==> config.mk <==
export PLATFORM = ihp-sg13g2
export DESIGN_NAME = compressor_flat
export DESIGN_NICKNAME = d
export VERILOG_FILES = /design/src/rtl/compressor_pkg.sv /design/src/rtl/compressor_if.sv /design/src/rtl/compressor_packer.sv /design/src/rtl/compressor.sv /design/src/flat_wrapper.sv
export SDC_FILE = /design/constraint.sdc
export NUM_CORES = 1
export LEC_CHECK = 0
export BUFFER_PORTS_ARGS = -buffer_cell sg13g2_buf_4
export CORE_MARGIN = 25
export CORE_UTILIZATION = 55
export DETAILED_ROUTE_END_ITERATION = 16
export HOLD_SLACK_MARGIN = 0.05
export PLACE_DENSITY_LB_ADDON = 0.15
export SETUP_SLACK_MARGIN = 0.3
export SYNTH_ARGS = -nofsm -noshare
export SYNTH_HDL_FRONTEND = slang
export SYNTH_SLANG_ARGS = --single-unit
==> constraint.sdc <==
create_clock -name clk -period 3.9 [get_ports clk]
set_input_delay 0.195 -clock clk [delete_from_list [all_inputs] [get_ports clk]]
set_output_delay 0.195 -clock clk [all_outputs]
set_load 0.1 [all_outputs]
==> src/rtl/compressor_pkg.sv <==
// Shared types and sizing for the zero-run activation compressor.
// Latency: n/a (declarations only).
// Backpressure: n/a.
package compressor_pkg;

  // Memory word width in bytes; each 16-bit token occupies two bytes.
  localparam int MEM_BANDWIDTH = 8;
  localparam int WORD_W        = MEM_BANDWIDTH * 8;
  localparam int TOK_W         = 16;
  localparam int SLOTS         = MEM_BANDWIDTH / 2;
  localparam int SLOT_IDX_W    = $clog2(SLOTS + 1);

  // A token stands for zero_run zeros followed by one value byte.
  typedef struct packed {
    logic [7:0] zero_run;
    logic [7:0] value;
  } compress_token_t;

  typedef enum logic [1:0] {
    IDLE  = 2'd0,
    RUN   = 2'd1,
    FLUSH = 2'd2,
    DONE  = 2'd3
  } compressor_state_t;

endpackage

==> src/rtl/compressor_if.sv <==
// Activation stream in, packed memory words out.
// Latency: n/a (signal bundle).
// Backpressure: compressor_ready on the stream side, mem_req/mem_ack on the memory side.
interface compressor_if;
  import compressor_pkg::*;

  logic              ofmap_valid;
  logic [7:0]        ofmap_data;
  logic              ofmap_last;
  logic              compressor_ready;
  logic              mem_req;
  logic [WORD_W-1:0] mem_data;
  logic              mem_ack;

  // The compressor side.
  modport slave (
    input  ofmap_valid, ofmap_data, ofmap_last, mem_ack,
    output compressor_ready, mem_req, mem_data
  );

  // The producer/memory side.
  modport master (
    output ofmap_valid, ofmap_data, ofmap_last, mem_ack,
    input  compressor_ready, mem_req, mem_data
  );

endinterface

==> src/rtl/compressor_packer.sv <==
// Packs tokens into memory words (slot 0 first), pads on flush, holds one word for the memory handshake.
// Latency: a full word reaches mem_req one edge after its last slot is written.
// Backpressure: stall when both assembly word and output buffer are full; stall never depends on mem_ack.
module compressor_packer
  import compressor_pkg::*;
(
  input  logic              clk,
  input  logic              rst,
  input  logic              clear,
  input  logic              tok_vld,
  input  compress_token_t   tok,
  input  logic              flush,
  output logic              stall,
  output logic              idle,
  output logic              mem_req,
  output logic [WORD_W-1:0] mem_data,
  input  logic              mem_ack
);

  logic [SLOT_IDX_W-1:0] slot_q;
  logic [WORD_W-1:0]     asm_q;
  logic [WORD_W-1:0]     buf_q;
  logic                  buf_full_q;
  logic                  asm_full;
  logic                  move;

  assign asm_full = (slot_q == SLOT_IDX_W'(SLOTS));
  // The buffer can take the assembly word when empty or emptying this edge.
  assign move     = asm_full & (~buf_full_q | mem_ack);
  assign stall    = asm_full & buf_full_q;
  assign idle     = (slot_q == '0) & ~buf_full_q;
  assign mem_req  = buf_full_q;
  assign mem_data = buf_q;

  // Output buffer: loaded from the assembly word, released on ack.
  always_ff @(posedge clk) begin
    if (rst || clear) begin
      buf_q      <= '0;
      buf_full_q <= 1'b0;
    end else if (move) begin
      buf_q      <= asm_q;
      buf_full_q <= 1'b1;
    end else if (mem_ack && buf_full_q) begin
      buf_full_q <= 1'b0;
    end
  end

  // Assembly word: unused slots stay zero, so padding only advances the slot index.
  always_ff @(posedge clk) begin
    if (rst || clear) begin
      asm_q  <= '0;
      slot_q <= '0;
    end else if (move) begin
      asm_q  <= tok_vld ? WORD_W'(tok) : '0;
      slot_q <= tok_vld ? SLOT_IDX_W'(1) : '0;
    end else if (tok_vld) begin
      // Upstream only issues a token here when the assembly word has room.
      asm_q[32'(slot_q)*TOK_W +: TOK_W] <= tok;
      slot_q                            <= slot_q + SLOT_IDX_W'(1);
    end else if (flush && slot_q != '0) begin
      slot_q <= SLOT_IDX_W'(SLOTS);
    end
  end

endmodule

==> src/rtl/compressor.sv <==
// Zero-run-length compressor: activations -> {run,value} tokens -> packed memory words; COMPRESSOR_STATS_EN adds zero_count.
// Latency: a token is formed on the accepting edge; its word appears once the word fills or the layer flushes.
// Backpressure: compressor_ready drops while assembly word and output buffer are both full.
module compressor
  import compressor_pkg::*;
(
  input  logic         clk,
  input  logic         rst,
  input  logic         start,
  compressor_if.slave  bus,
  output logic         done,
  output logic [23:0]  token_count,
  output logic [23:0]  zero_count
);

  compressor_state_t state_q, state_d;
  logic [7:0]        run_q;
  logic [23:0]       token_cnt_q;
  logic              accept;
  logic              is_zero;
  logic              tok_vld;
  compress_token_t   tok;
  logic              clear;
  logic              flush;
  logic              stall;
  logic              pk_idle;

  assign bus.compressor_ready = (state_q == RUN) & ~stall;
  assign accept  = bus.ofmap_valid & bus.compressor_ready;
  assign is_zero = (bus.ofmap_data == 8'h00);
  // A full run of 255 plus this zero is emitted as {255, 0x00}.
  assign tok_vld = accept & (bus.ofmap_last | ~is_zero | (run_q == 8'hFF));
  assign tok     = '{zero_run: run_q, value: bus.ofmap_data};
  assign token_count = token_cnt_q;

  // FSM state register.
  always_ff @(posedge clk) begin
    if (rst) state_q <= IDLE;
    else     state_q <= state_d;
  end

  // FSM next state and control strobes.
  always_comb begin
    state_d = state_q;
    clear   = 1'b0;
    flush   = 1'b0;
    done    = 1'b0;
    case (state_q)
      IDLE: begin
        if (start) begin
          clear   = 1'b1;
          state_d = RUN;
        end
      end
      RUN: begin
        if (accept && bus.ofmap_last) state_d = FLUSH;
      end
      FLUSH: begin
        flush = 1'b1;
        if (pk_idle) state_d = DONE;
      end
      DONE: begin
        done    = 1'b1;
        state_d = IDLE;
      end
      default: state_d = IDLE;
    endcase
  end

  // Zero-run counter: cleared by every emitted token.
  always_ff @(posedge clk) begin
    if (rst || clear)         run_q <= '0;
    else if (tok_vld)         run_q <= '0;
    else if (accept)          run_q <= run_q + 8'd1;
  end

  // Token counter, saturating; holds after the layer until the next start.
  always_ff @(posedge clk) begin
    if (rst || clear)                        token_cnt_q <= '0;
    else if (tok_vld && token_cnt_q != '1)   token_cnt_q <= token_cnt_q + 24'd1;
  end

`ifdef COMPRESSOR_STATS_EN
  logic [23:0] zero_cnt_q;

  // Zero activation counter, saturating.
  always_ff @(posedge clk) begin
    if (rst || clear)                                  zero_cnt_q <= '0;
    else if (accept && is_zero && zero_cnt_q != '1)    zero_cnt_q <= zero_cnt_q + 24'd1;
  end

  assign zero_count = zero_cnt_q;
`else
  assign zero_count = '0;
`endif

  compressor_packer u_packer (
    .clk      (clk),
    .rst      (rst),
    .clear    (clear),
    .tok_vld  (tok_vld),
    .tok      (tok),
    .flush    (flush),
    .stall    (stall),
    .idle     (pk_idle),
    .mem_req  (bus.mem_req),
    .mem_data (bus.mem_data),
    .mem_ack  (bus.mem_ack)
  );

endmodule

==> src/flat_wrapper.sv <==
// flat-port wrapper written by rule: the top's interface ports become plain ports
module compressor_flat import compressor_pkg::*;
  (clk, rst, start, done, token_count, zero_count, bus_ofmap_valid, bus_ofmap_data, bus_ofmap_last, bus_mem_ack, bus_compressor_ready, bus_mem_req, bus_mem_data);
  compressor_if bus_i ();
  input  logic clk;
  input  logic rst;
  input  logic start;
  output logic done;
  output logic [23:0] token_count;
  output logic [23:0] zero_count;
  input wire logic [$bits(bus_i.ofmap_valid)-1:0] bus_ofmap_valid;
  input wire logic [$bits(bus_i.ofmap_data)-1:0] bus_ofmap_data;
  input wire logic [$bits(bus_i.ofmap_last)-1:0] bus_ofmap_last;
  input wire logic [$bits(bus_i.mem_ack)-1:0] bus_mem_ack;
  output wire logic [$bits(bus_i.compressor_ready)-1:0] bus_compressor_ready;
  output wire logic [$bits(bus_i.mem_req)-1:0] bus_mem_req;
  output wire logic [$bits(bus_i.mem_data)-1:0] bus_mem_data;
  assign bus_i.ofmap_valid = bus_ofmap_valid;
  assign bus_i.ofmap_data = bus_ofmap_data;
  assign bus_i.ofmap_last = bus_ofmap_last;
  assign bus_i.mem_ack = bus_mem_ack;
  assign bus_compressor_ready = bus_i.compressor_ready;
  assign bus_mem_req = bus_i.mem_req;
  assign bus_mem_data = bus_i.mem_data;
  compressor u_core (.clk(clk), .rst(rst), .start(start), .bus(bus_i), .done(done), .token_count(token_count), .zero_count(zero_count));
endmodule
# Word level (Yosys, flattened, before mapping)

Cells that the tools add are included.

Add/sub/neg operators: 4
Eq/ne operators: 9
Shift-type cells: 2
Muxes and demuxes: 18
Bitwise gates (word level): 12
Reduce and logical (&&, ||, !) cells: 14

Operators by type and width:

| kind                     | number |
|---|---|
| $mux 64                  | 2 |
| $bwmux 64                | 1 |
| $shift 16x34->64 const A | 1 |
| $shiftx 16x34->64        | 1 |
| $neg 7->34               | 1 |
| $add 24x1->24 const B    | 1 |
| $ne 24x24->1 const B     | 1 |
| $mux 16                  | 1 |
| $mux 3                   | 3 |
| $add 8x1->8 const B      | 1 |
| $eq 8x8->1 const B       | 1 |
| $logic_not 8->1          | 1 |
| $pmux 2 s4               | 1 |
| $mux 1                   | 7 |
| $and 1x1->1              | 6 |
| $mux 2                   | 3 |
| $reduce_bool 3->1        | 2 |
| $eq 2x2->1 const B       | 2 |
| $logic_and 1x1->1        | 4 |
| $ne 2x2->1 const B       | 2 |
| $reduce_bool 2->1        | 2 |
| $add 3x1->3 const B      | 1 |
| $eq 3x3->1 const B       | 1 |
| $logic_not 3->1          | 1 |
| other kinds (8)          | 12 |

Register bits: 166
Output and inout bits: 115
Logic and storage cells: 66

# Logic depth before layout (Yosys ltp)

Gate-level depths: netlist of the first run.

Depth in word-level cells: 8
Mapped depth: 10
Gate-level depth less buffers: 5

# Modules after synthesis

Synthesis of the first run repeated with hierarchy kept, for this count alone.

Cells, all modules: 863
Area total of the unflattened synthesis: 14481.8 µm²

By module, submodules not included:

| module            | times used | cells each | area each (µm²) |
|---|---|---|---|
| compressor_packer | 1          | 621        | 10825.8 |
| compressor        | 1          | 242        | 3656.0 |

# Least setup slack after synthesis of the first run

OpenSTA, ideal clock, no wires.

Path type: reg-to-reg
Start point: register u_core.token_cnt_q[4], in the netlist u_core.token_count[4]
End point: register u_core.token_cnt_q[2], in the netlist u_core.token_count[2]
Library setup time: 122 ps
Arrival: 1608 ps
Data required time: 3778 ps
Setup slack: 2170 ps
Stages on the path, launching flop included: 8
Path buffers: 2
Cells stage by stage: dfrbpq_1 -> nand4_1 -> or4_2 -> buf_4 -> or2_1 -> buf_4 -> nand4_1 -> mux2_1

Word-level cells in the longest chain between the ends: 2

RTL lines:

| element                | line             | source |
|---|---|---|
| from (decl)            | compressor.sv:18 | `logic [23:0] token_cnt_q;` |
| from (signal assigned) | compressor.sv:80 | `else if (tok_vld && token_cnt_q != '1) token_cnt_q <= token_cnt_q + 24'd1;` |
| $ne 24x24->1           | compressor.sv:80 |  |
| $logic_and 1x1->1      | compressor.sv:80 |  |

Every way passes these cells.
A chain may end at the register's enable or synchronous reset.

# Worst setup path in the final report of the first run

Start point: register u_core.token_cnt_q[5], in the netlist u_core.token_count[5]
End point: register u_core.token_cnt_q[23], in the netlist u_core.token_count[23]

Word-level cells in the longest chain between the ends: 2
Elaborated cells on any way between the ends: 3

RTL lines:

| element |
|---|
| branches (longest 2 deep; another with $add 24x1->24) |

Several ways; the timed one is not identified.

==> impl_metrics.yaml, run 1 <==
power_and_ir_drop:
  p_total_uw: 4260
  switchingPower_uw: 693
  power.density_nw_per_um2: 226
  vdd_drop_max_mv: 4.73
  swShare: 0.163
  seqPwrFrac: 0.544
  p_comb_frac: 0.037
  p_clk_frac: 0.418
  total_leakage_power_uw: 0.557
  internal-power_uw: 3560
worst_setup_path:
  timing.rr.start: "u_core.token_count[5]"
  max_stage_delay_ns: 0.54
  crit_type: "reg -> reg"
  crit_fanout: 7
  required_ns: 4.14
  r2r_slack_ns: 2.06
  start_kind: "register"
  r2r-end: "u_core.token_count[23]"
  cpMaxStageDelayCell: "nand4_1"
  reg2regPathDepth: 5
  end_kind: "register"
  cp.arrival_ns: 2.09
  path_common_cell: "nand4_1"
  cp_cell_sequence: "nand4_1 -> nor4_2 -> nand4_1 -> or4_1 -> a21oi_2"
sta:
  drv_fanout: 1
  fin_skew_ns: 0.00703
  fin_crit_ns: 1.84
  period_share: 0.473
  finalMaxSlewViolations: 0
  finalSetupViolCount: 0
  worst_pin_slew_ns: 0.571
  hold_violations: 0
  finalSetupTns_ns: 0
  fmax_ghz: 0.542
  rsz0062_at_grt: "false"
  slew_headroom: 0.772
floorplanning:
  die_width_um: 213
  die_h_um: 213
  initial_utilization: 0.566
  num_tap_cells: 0
  dieArea_um2: 45300
  core_area_um2: 25800
  pin_count: 129
  num_rows: 42
clock_tree:
  cts_max_level: 5
  cts_tree: "built"
  cts_buffers: 49
  path_clk_slew_ns: 0.03
  clk_latency_ns: 0.37
  clockBufferDepth: 3
  cts.sinks: 166
  root_buffer: "buf_8"
  post-cts-setup-buffers: 0
  ctsResizeCount: 0
synth:
  syn_avg_cell_area_um2: 16.7
  ys_warn_count: 1
  synth_area_leader_cell: "dfrbpq_1"
  synth_area_leaders: "dfrbpq_1, nand2_1, a21oi_1"
  yosysUniqueCellTypes: 39
  synth_top_area_frac: 0.558
  synth-seq-area-share: 0.558
  synthFlopType: "dfrbpq_1"
  synth-seq-cells: 166
  syn_area_um2: 14600
  syn_inst: 874
layout:
  syn_to_final_growth_pct: 29.1
  final_cells: 1211
  antenna_cells: 0
  drive_gt1_frac: 0.144
  layout.nets: 1221
  post-route-cell-area_um2: 18800
global_route:
  grt_pass1_vias: 6857
  antenna_found_initial: 0
  grt.overflow.total: 0
  grt_start_max_net_pins: 17
  grt.total_usage: 0.0878
  grt_pass1_wl_um: 46800
min_path:
  hp-start: "bus_mem_ack"
  hp-class: "in -> reg"
  whs_endpoint: "u_core.u_packer.mem_req"
  min_delay_path_depth: 3
placement:
  dpl-instance-area_um2: 17100
  place.port_buffers: 104
  place_congestion: 0.520
  dp_hpwl_um: 22700
  dp.cells: 1146
detailed_routing:
  remaining_drc_errors: 0
  wl_um: 29600
  dr.pass1.iters: 4
  first_iter_violations: 334
  ant_nets: 0
  detail_route.vias_per_cell: 5.51
  vias: 6672
  wl_per_cell_um: 24.4
outcome:
  status: "finished with violations"
  violations: "fanout limit"
flow_run:
  cap_violations: 0
==> critical path: cells and delay by family (launching register included) <==
kind,cells,cell delay [ns]
flops,1,0.22
simple gates,4,1.42
compound gates,1,0.07
==> through the flow <==
stage / setup WS [ns] / utilization / hold slack, ns
2_1_floorplan: 2.17 / - / 0.248
3_3_place_gp: 2.14 / 0.665 / 0.282
3_5_place_dp: 2.09 / 0.665 / 0.286
4_1_cts: 2.08 / 0.731 / 0.0651
5_1_grt: 1.92 / 0.731 / 0.0761
6_report: 2.06 / 0.731 / 0.0735
==> logic make-up after synthesis <==
kind of cell    Yosys count  synth area share
buf+inv                 116            0.0687
mux                      16            0.0199
compound gates          188             0.125
xor+xnor                  7           0.00697
simple gates            379             0.220
other cells               2          0.000996
flops                   166             0.558
==> layer usage <==
metal   share of wire  routed length, um  GRT usage
Metal3           0.41              12300      0.131
Metal5       0.000068                  2          0
Metal2           0.56              16600      0.230
Metal4          0.023                687   0.000775
==> area by class of cell <==
class | instances | area, um2
Multi-Input combinational cell | 590 | 5430
Timing Repair Buffer | 197 | 2280
Fill cell | 1146 | 6930
Tie cell | 190 | 1380
Inverter | 13 | 70.8
Clock inverter | 6 | 32.7
Sequential cell | 166 | 8130
Clock buffer | 49 | 1500
==> registers in the layout (all words and copies together) (netlist names) <==
| name | flops |
|---|---|
| u_core.u_packer.asm_q | 64 |
| u_core.u_packer.mem_data | 64 |
| u_core.token_count | 24 |
| u_core.state_q | 2 |
| u_core.u_packer.slot_q | 3 |
| u_core.run_q | 8 |
| u_core.u_packer.mem_req | 1 |
==> cells in the mapped netlist (11+ instances only) <==
master / n
a21oi_1: 146
buf_4: 11
nand4_1: 11
buf_1: 67
buf_2: 21
and2_1: 18
inv_1: 13
nor2_1: 35
mux2_1: 16
nand2_1: 192
a21o_1: 22
nand3_1: 76
dfrbpq_1: 166
o21ai_1: 12
==> layout by cell type (no fill, tap or decap), drive strengths merged <==
master / instances
nand4: 11
nand3b: 3
o21ai: 12
a221oi: 1
tielo: 24
and3: 2
nor3: 12
or2: 1
xor2: 2
inv: 19
nor2: 37
tiehi: 166
and2: 18
or3: 4
buf: 236
or4: 5
nand2: 194
dfrbpq: 166
mux2: 16
a21o: 22
a21oi: 152
nor4: 9
and4: 3
nand2b: 3
a22oi: 1
nor2b: 1
dlygate4sd3: 10
xnor2: 5
nand3: 76
==> power groups by stage <==
stage                     sequential [uW]  clock, uW  combinational [uW]
after global routing                 2320       1870                 172
final                                2320       1780                 158
after global placement               2340          0                 145
after CTS                            2320       1790                 152
after detailed placement             2340          0                 145
after floorplan                      2340          0                 121
==> what timing repair did <==
action	CTS	global route
hold buffers	10	0
endpoints found under the hold margin	32	0
endpoints found under the setup margin	0	0
==> worst max-delay path by stage <==
| stage | startpoint | end | slack (ns) | depth (start not counted) |
|---|---|---|---|---|
| detailed placement | u_core.token_count[5] | u_core.token_count[23] | 2.09 | 5 |
| global placement | u_core.token_count[5] | u_core.token_count[23] | 2.14 | 5 |
| finish | u_core.token_count[5] | u_core.token_count[23] | 2.06 | 5 |
| global route | u_core.u_packer.slot_q[0] | u_core.u_packer.mem_data[55] | 1.92 | 9 |
| floorplan | u_core.token_count[4] | u_core.token_count[2] | 2.17 | 7 |
| CTS | u_core.u_packer.slot_q[0] | u_core.u_packer.mem_data[55] | 2.08 | 9 |
(Power assumes the default switching activity.)
==> run 2, diff against run 1 <==
--- a/config.mk
+++ b/config.mk
@@ -7,7 +7,7 @@
 export LEC_CHECK = 0
 export BUFFER_PORTS_ARGS = -buffer_cell sg13g2_buf_4
 export CORE_MARGIN = 25
-export CORE_UTILIZATION = 55
+export CORE_UTILIZATION = 52
 export DETAILED_ROUTE_END_ITERATION = 16
 export HOLD_SLACK_MARGIN = 0.05
 export PLACE_DENSITY_LB_ADDON = 0.15
==> constraint.sdc (replaced) <==
create_clock -name clk -period 1.54 [get_ports clk]
set_input_delay 0.077 -clock clk [delete_from_list [all_inputs] [get_ports clk]]
set_output_delay 0.077 -clock clk [all_outputs]
set_load 0.1 [all_outputs]
==> run 2 against run 1 <==
The run still ends with fanout limit unresolved; clock skew increased by 0.0027 ns; hold slack improved by 0.14 ns; die area is 4.4% higher; flip-flop and latch count is the same; utilization increased by 1.3 points; sequential power rose to 2.5 times the previous value; non-clock buffer count rose by 87; first-iteration DRC count is 16% higher; clock power increased to 2.5 times the previous value; clock-buffer cell count unchanged; highest routed layer unchanged; power grew to 2.6 times the previous value; routed wire length is 7.2% higher.
==> impl_metrics.yaml, run 2 (synthesized netlist as in run 1, its figures left out) <==
outcome:
  status: "finished with violations"
  violations: "fanout limit"
worst_setup_path:
  crit_type: "reg -> reg"
  max_stage_delay_ns: 0.25
  crit_fanout: 8
  reg2regPathDepth: 8
  cp_num_cells: 8
  required_ns: 1.79
  cp.arrival_ns: 1.56
  cp_top_family: "simple AND/OR/NAND/NOR gates"
  cpMaxStageDelayCell: "or4_1"
  start_kind: "register"
  end_kind: "register"
  cp_cell_sequence: "nand2_2 -> or4_1 -> a21oi_2 -> buf_2 -> buf_8 -> buf_16 -> nand4_1 -> mux2_1"
  timing.critical_path.buf_inv: 3
detailed_routing:
  remaining_drc_errors: 0
  vias: 7026
  dr_wl_metal3_um: 13600
  wl_metal2_um: 17300
  wl_um: 31700
  wl_metal4_um: 773
  first_iter_violations: 388
  dr.pass1.iters: 5
  detail_route.vias_per_cell: 5.41
  ant_nets: 0
  top_layer: "Metal5"
  wl_per_cell_um: 24.4
floorplanning:
  dieArea_um2: 47300
  core_area_um2: 27100
  initial_utilization: 0.539
  die_h_um: 217
  die_width_um: 217
  num_tap_cells: 0
  pin_count: 129
  num_rows: 43
clock_tree:
  path_clk_slew_ns: 0.03
  cts_tree: "built"
  cts_buffers: 49
  cts.sinks: 166
  clockBufferDepth: 3
  cts_max_level: 5
  root_buffer: "buf_8"
  clk_latency_ns: 0.38
flow_run:
  cap_violations: 0
placement:
  place.port_buffers: 104
  dp_hpwl_um: 23500
  place_congestion: 0.516
global_route:
  antenna_found_initial: 0
  grt_start_max_net_pins: 17
  grt_pass1_wl_um: 48700
  grt_pass1_vias: 7202
  grt.total_usage: 0.0878
  grt.overflow.total: 0
sta:
  worst_pin_slew_ns: 0.286
  period_share: 0.845
  finalSetupTns_ns: 0
  slew_headroom: 0.886
  drv_fanout: 1
  hold_violations: 0
  rsz0062_at_grt: "true"
  fin_skew_ns: 0.00969
  finalMaxSlewViolations: 0
  fmax_ghz: 0.768
  fin_crit_ns: 1.30
  finalSetupViolCount: 0
power_and_ir_drop:
  power.density_nw_per_um2: 540
  total_leakage_power_uw: 0.579
  vdd_drop_max_mv: 9.22
layout:
  nFillCells: 1192
  syn_to_final_growth_pct: 38.1
  most-common-layout-cells: "nand2_1, tiehi, dfrbpq_1"
  drive_gt1_frac: 0.224
  antenna_cells: 0
  post-route-util: 0.744
  seqCellArea_um2: 8180
  layout.nets: 1308
  final_common_cell: "nand2_1"
  multi_input_area_um2: 5520
min_path:
  min_delay_path_depth: 7
  hp-class: "in -> reg"
-- run 2: changes by cell type in the layout (fill, tap and decap cells not counted), moves of 3 or more --
cell and change:
a21oi_2 +7, dfrbpq_1 -24, a21o_1 -3, buf_4 +6, buf_2 +44, a21o_2 +3, dfrbpq_2 +24, a21oi_1 -7
nand2_1 -5, buf_8 +22, nand2_2 +5, buf_1 +12
-- run 2: worst paths after layout --
check	startpoint	endpoint	slack [ns]
max	u_core.run_q[2]	u_core.token_count[11]	0.24
min	bus_ofmap_valid	u_core.run_q[4]	0.21
max reg2reg	u_core.run_q[2]	u_core.token_count[11]	0.24
min reg2reg	u_core.u_packer.asm_q[60]	u_core.u_packer.mem_data[60]	0.29
-- run 2: final cells by class --
| cell class | count | area share |
|---|---|---|
| Sequential cell | 166 | 0.406 |
| Tie cell | 190 | 0.0685 |
| Clock buffer | 49 | 0.0747 |
| Clock inverter | 6 | 0.00162 |
| Multi-Input combinational cell | 590 | 0.274 |
| Timing Repair Buffer | 284 | 0.171 |
| Inverter | 13 | 0.00352 |
-- run 2: per-layer routing --
layer   global-route usage  vias to the layer above
Metal2               0.223                     3147
Metal3               0.137                      148
Metal1                   -                     3723
Metal4            0.000826                        8
Metal5                   0                        -
-- run 2: power breakdown --
part           total (uW)  switching, uW  internal [uW]
clock network        4510           1420           3090
logic                 490            351            139
registers            5870           6.63           5860
total               10900           1780           9090
-- run 2: per-stage QoR --
step	cell area, um2	cells	hold WS [ns]	setup slack (ns)	total power [uW]
floorplan	16000	1062	0.130	0.0439	6230
global placement	17600	1178	0.215	0.136	6320
detailed placement	17600	1178	0.222	0.0192	6330
CTS	19500	1258	0.184	0.297	10900
global route	20100	1298	0.219	0.147	11100
finish	20100	1298	0.211	0.239	10900
-- run 2: worst register-to-register path, stage delays in order (launching register included) --
cell and delay [ns]:
dfrbpq_1 0.19, nand2_2 0.09, or4_1 0.25, a21oi_2 0.10
buf_2 0.11, buf_8 0.08, buf_16 0.07, nand4_1 0.14
mux2_1 0.17
-- run 2: timing repair --
action,4_1_cts,5_1_grt
hold endpoints to repair,33,0
cloned,0,0
gates resized for setup,25,53
pin swaps,12,25
hold buffers,12,0
setup endpoints to repair,88,132
setup buffers,13,40
==> run 3, diff against run 2 <==
--- a/config.mk
+++ b/config.mk
@@ -7,7 +7,7 @@
 export LEC_CHECK = 0
 export BUFFER_PORTS_ARGS = -buffer_cell sg13g2_buf_4
 export CORE_MARGIN = 25
-export CORE_UTILIZATION = 52
+export CORE_UTILIZATION = 55
 export DETAILED_ROUTE_END_ITERATION = 16
 export HOLD_SLACK_MARGIN = 0.05
 export PLACE_DENSITY_LB_ADDON = 0.15
==> constraint.sdc (replaced) <==
create_clock -name clk -period 1.4 [get_ports clk]
set_input_delay 0.07 -clock clk [delete_from_list [all_inputs] [get_ports clk]]
set_output_delay 0.07 -clock clk [all_outputs]
set_load 0.1 [all_outputs]
==> run 3 against run 2 <==
Sequential power is 9.9% higher; power rose by 12%; setup slack got worse by 0.16 ns; final cell count rose by 3.4%; sequential share of layout area fell by 3.7 points; clock-buffer cell count rose by 4; hold slack better by 0.024 ns; critical path depth rose by 1; the flow still finishes with violations (fanout limit); maximum frequency decreased by 1.8%.
==> impl_metrics.yaml, run 3 (synthesized netlist as in run 1, its figures left out) <==
outcome:
  status: "finished with violations"
  violations: "fanout limit"
layout:
  final_cells: 1342
  final_common_cell: "tiehi"
  drive_gt1_frac: 0.373
  layout.nets: 1348
  syn_to_final_growth_pct: 51.9
  antenna_cells: 0
  most-common-layout-cells: "tiehi, dfrbpq_1, buf_4"
  post-route-cell-area_um2: 22100
  post-route-util: 0.860
floorplanning:
  num_tap_cells: 0
  pin_count: 129
  num_rows: 42
  die_width_um: 213
  dieArea_um2: 45300
  initial_utilization: 0.566
  core_area_um2: 25800
  die_h_um: 213
global_route:
  grt_start_max_net_pins: 17
  grt_pass1_vias: 7425
  grt_pass1_wl_um: 51100
  grt.overflow.total: 0
  antenna_found_initial: 0
  grt.total_usage: 0.0974
sta:
  finalSetupTns_ns: 0
  period_share: 0.947
  finalSetupViolCount: 0
  finalMaxSlewViolations: 0
  drv_fanout: 1
  slew_headroom: 0.873
  fmax_ghz: 0.754
  rsz0062_at_grt: "true"
  hold_violations: 0
  fin_skew_ns: 0.00947
  worst_pin_slew_ns: 0.318
  fin_crit_ns: 1.33
  holdWs_ns: 0.235
clock_tree:
  cts.sinks: 166
  cts_max_level: 5
  clockBufferDepth: 3
  root_buffer: "buf_8"
  path_clk_slew_ns: 0.03
  cts_tree: "built"
  cts_buffers: 49
  clk_latency_ns: 0.37
worst_setup_path:
  reg2regPathDepth: 9
  cp_cell_sequence: "nand2_2 -> or4_1 -> a21oi_2 -> buf_1 -> buf_2 -> buf_8 -> buf_16 -> a21oi_1 -> a21o_1"
  start_kind: "register"
  max_stage_delay_ns: 0.22
  cpMaxStageDelayCell: "dfrbpq_1"
  end_kind: "register"
  required_ns: 1.64
  cp_num_cells: 9
  timing.critical_path.buf_inv: 4
  cp_top_family: "buffers and inverters"
  crit_type: "reg -> reg"
  cp.arrival_ns: 1.57
  crit_fanout: 8
detailed_routing:
  remaining_drc_errors: 0
  vias: 7958
  dr.pass1.iters: 5
  detail_route.vias_per_cell: 5.93
  wl_um: 39800
  first_iter_violations: 609
  ant_nets: 0
  wl_per_cell_um: 29.6
power_and_ir_drop:
  swShare: 0.174
  internal-power_uw: 10100
  p_comb_frac: 0.053
  power.density_nw_per_um2: 551
  switchingPower_uw: 2120
  p_clk_frac: 0.418
  total_leakage_power_uw: 0.445
  seqPwrFrac: 0.529
  vdd_drop_max_mv: 10.1
placement:
  dp_hpwl_um: 23100
  place.port_buffers: 104
  dpl-instance-area_um2: 17700
  place_congestion: 0.544
  dp.cells: 1188
flow_run:
  cap_violations: 0
min_path:
  min_delay_path_depth: 3
  hp-class: "in -> reg"
[run 3: cell count changes in the layout (fill, tap and decap cells not counted), sizes merged]
cell	change
buf	+44
[run 3: repair_timing]
action | CTS | global route
hold buffers | 12 | 0
resized for setup | 152 | 193
pin swaps | 89 | 71
setup buffers | 62 | 21
setup endpoints to repair | 164 | 168
endpoints found under the hold margin | 34 | 0
[run 3: power groups by stage]
stage	clock network (uW)	registers [uW]	logic, uW
global route	5330	6450	689
detailed placement	0	6510	442
finish	5100	6450	652
CTS	5040	6450	536
floorplan	0	6510	354
global placement	0	6510	439
[run 3: tightest hold or removal path, stage by stage]
cell	delay [ns]
dlygate4sd3_1	0.36
buf_4	0.10
nor2_1	0.03
[run 3: per-stage QoR]
step                setup slack [ns]  total power, uW
global route                 0.00283            12500
floorplan                    -0.0961             6870
global placement              0.0851             6950
detailed placement            0.0587             6950
CTS                            0.162            12000
finish                        0.0742            12200
[run 3: per-layer routing]
layer / up-vias / wire length [um] / track usage
Metal1: 3818 / - / -
Metal2: 3761 / 21500 / 0.250
Metal3: 375 / 15700 / 0.149
Metal4: 4 / 2510 / 0.00145
Metal5: - / 15 / 0
[run 3: layout make-up]
type	count	area, um2
Fill cell	810	3610
Clock buffer	53	1530
Sequential cell	166	8180
Inverter	13	70.8
Multi-Input combinational cell	590	6270
Tie cell	190	1380
Timing Repair Buffer	324	4680
Clock inverter	6	32.7
[run 3: worst paths after layout]
kind	to	start	slack [ns]
max	u_core.u_packer.asm_q[11]	u_core.run_q[7]	0.07
min	u_core.state_q[0]	rst	0.24
min reg2reg	u_core.u_packer.mem_data[19]	u_core.u_packer.mem_data[19]	0.30
max reg2reg	u_core.u_packer.asm_q[11]	u_core.run_q[7]	0.07
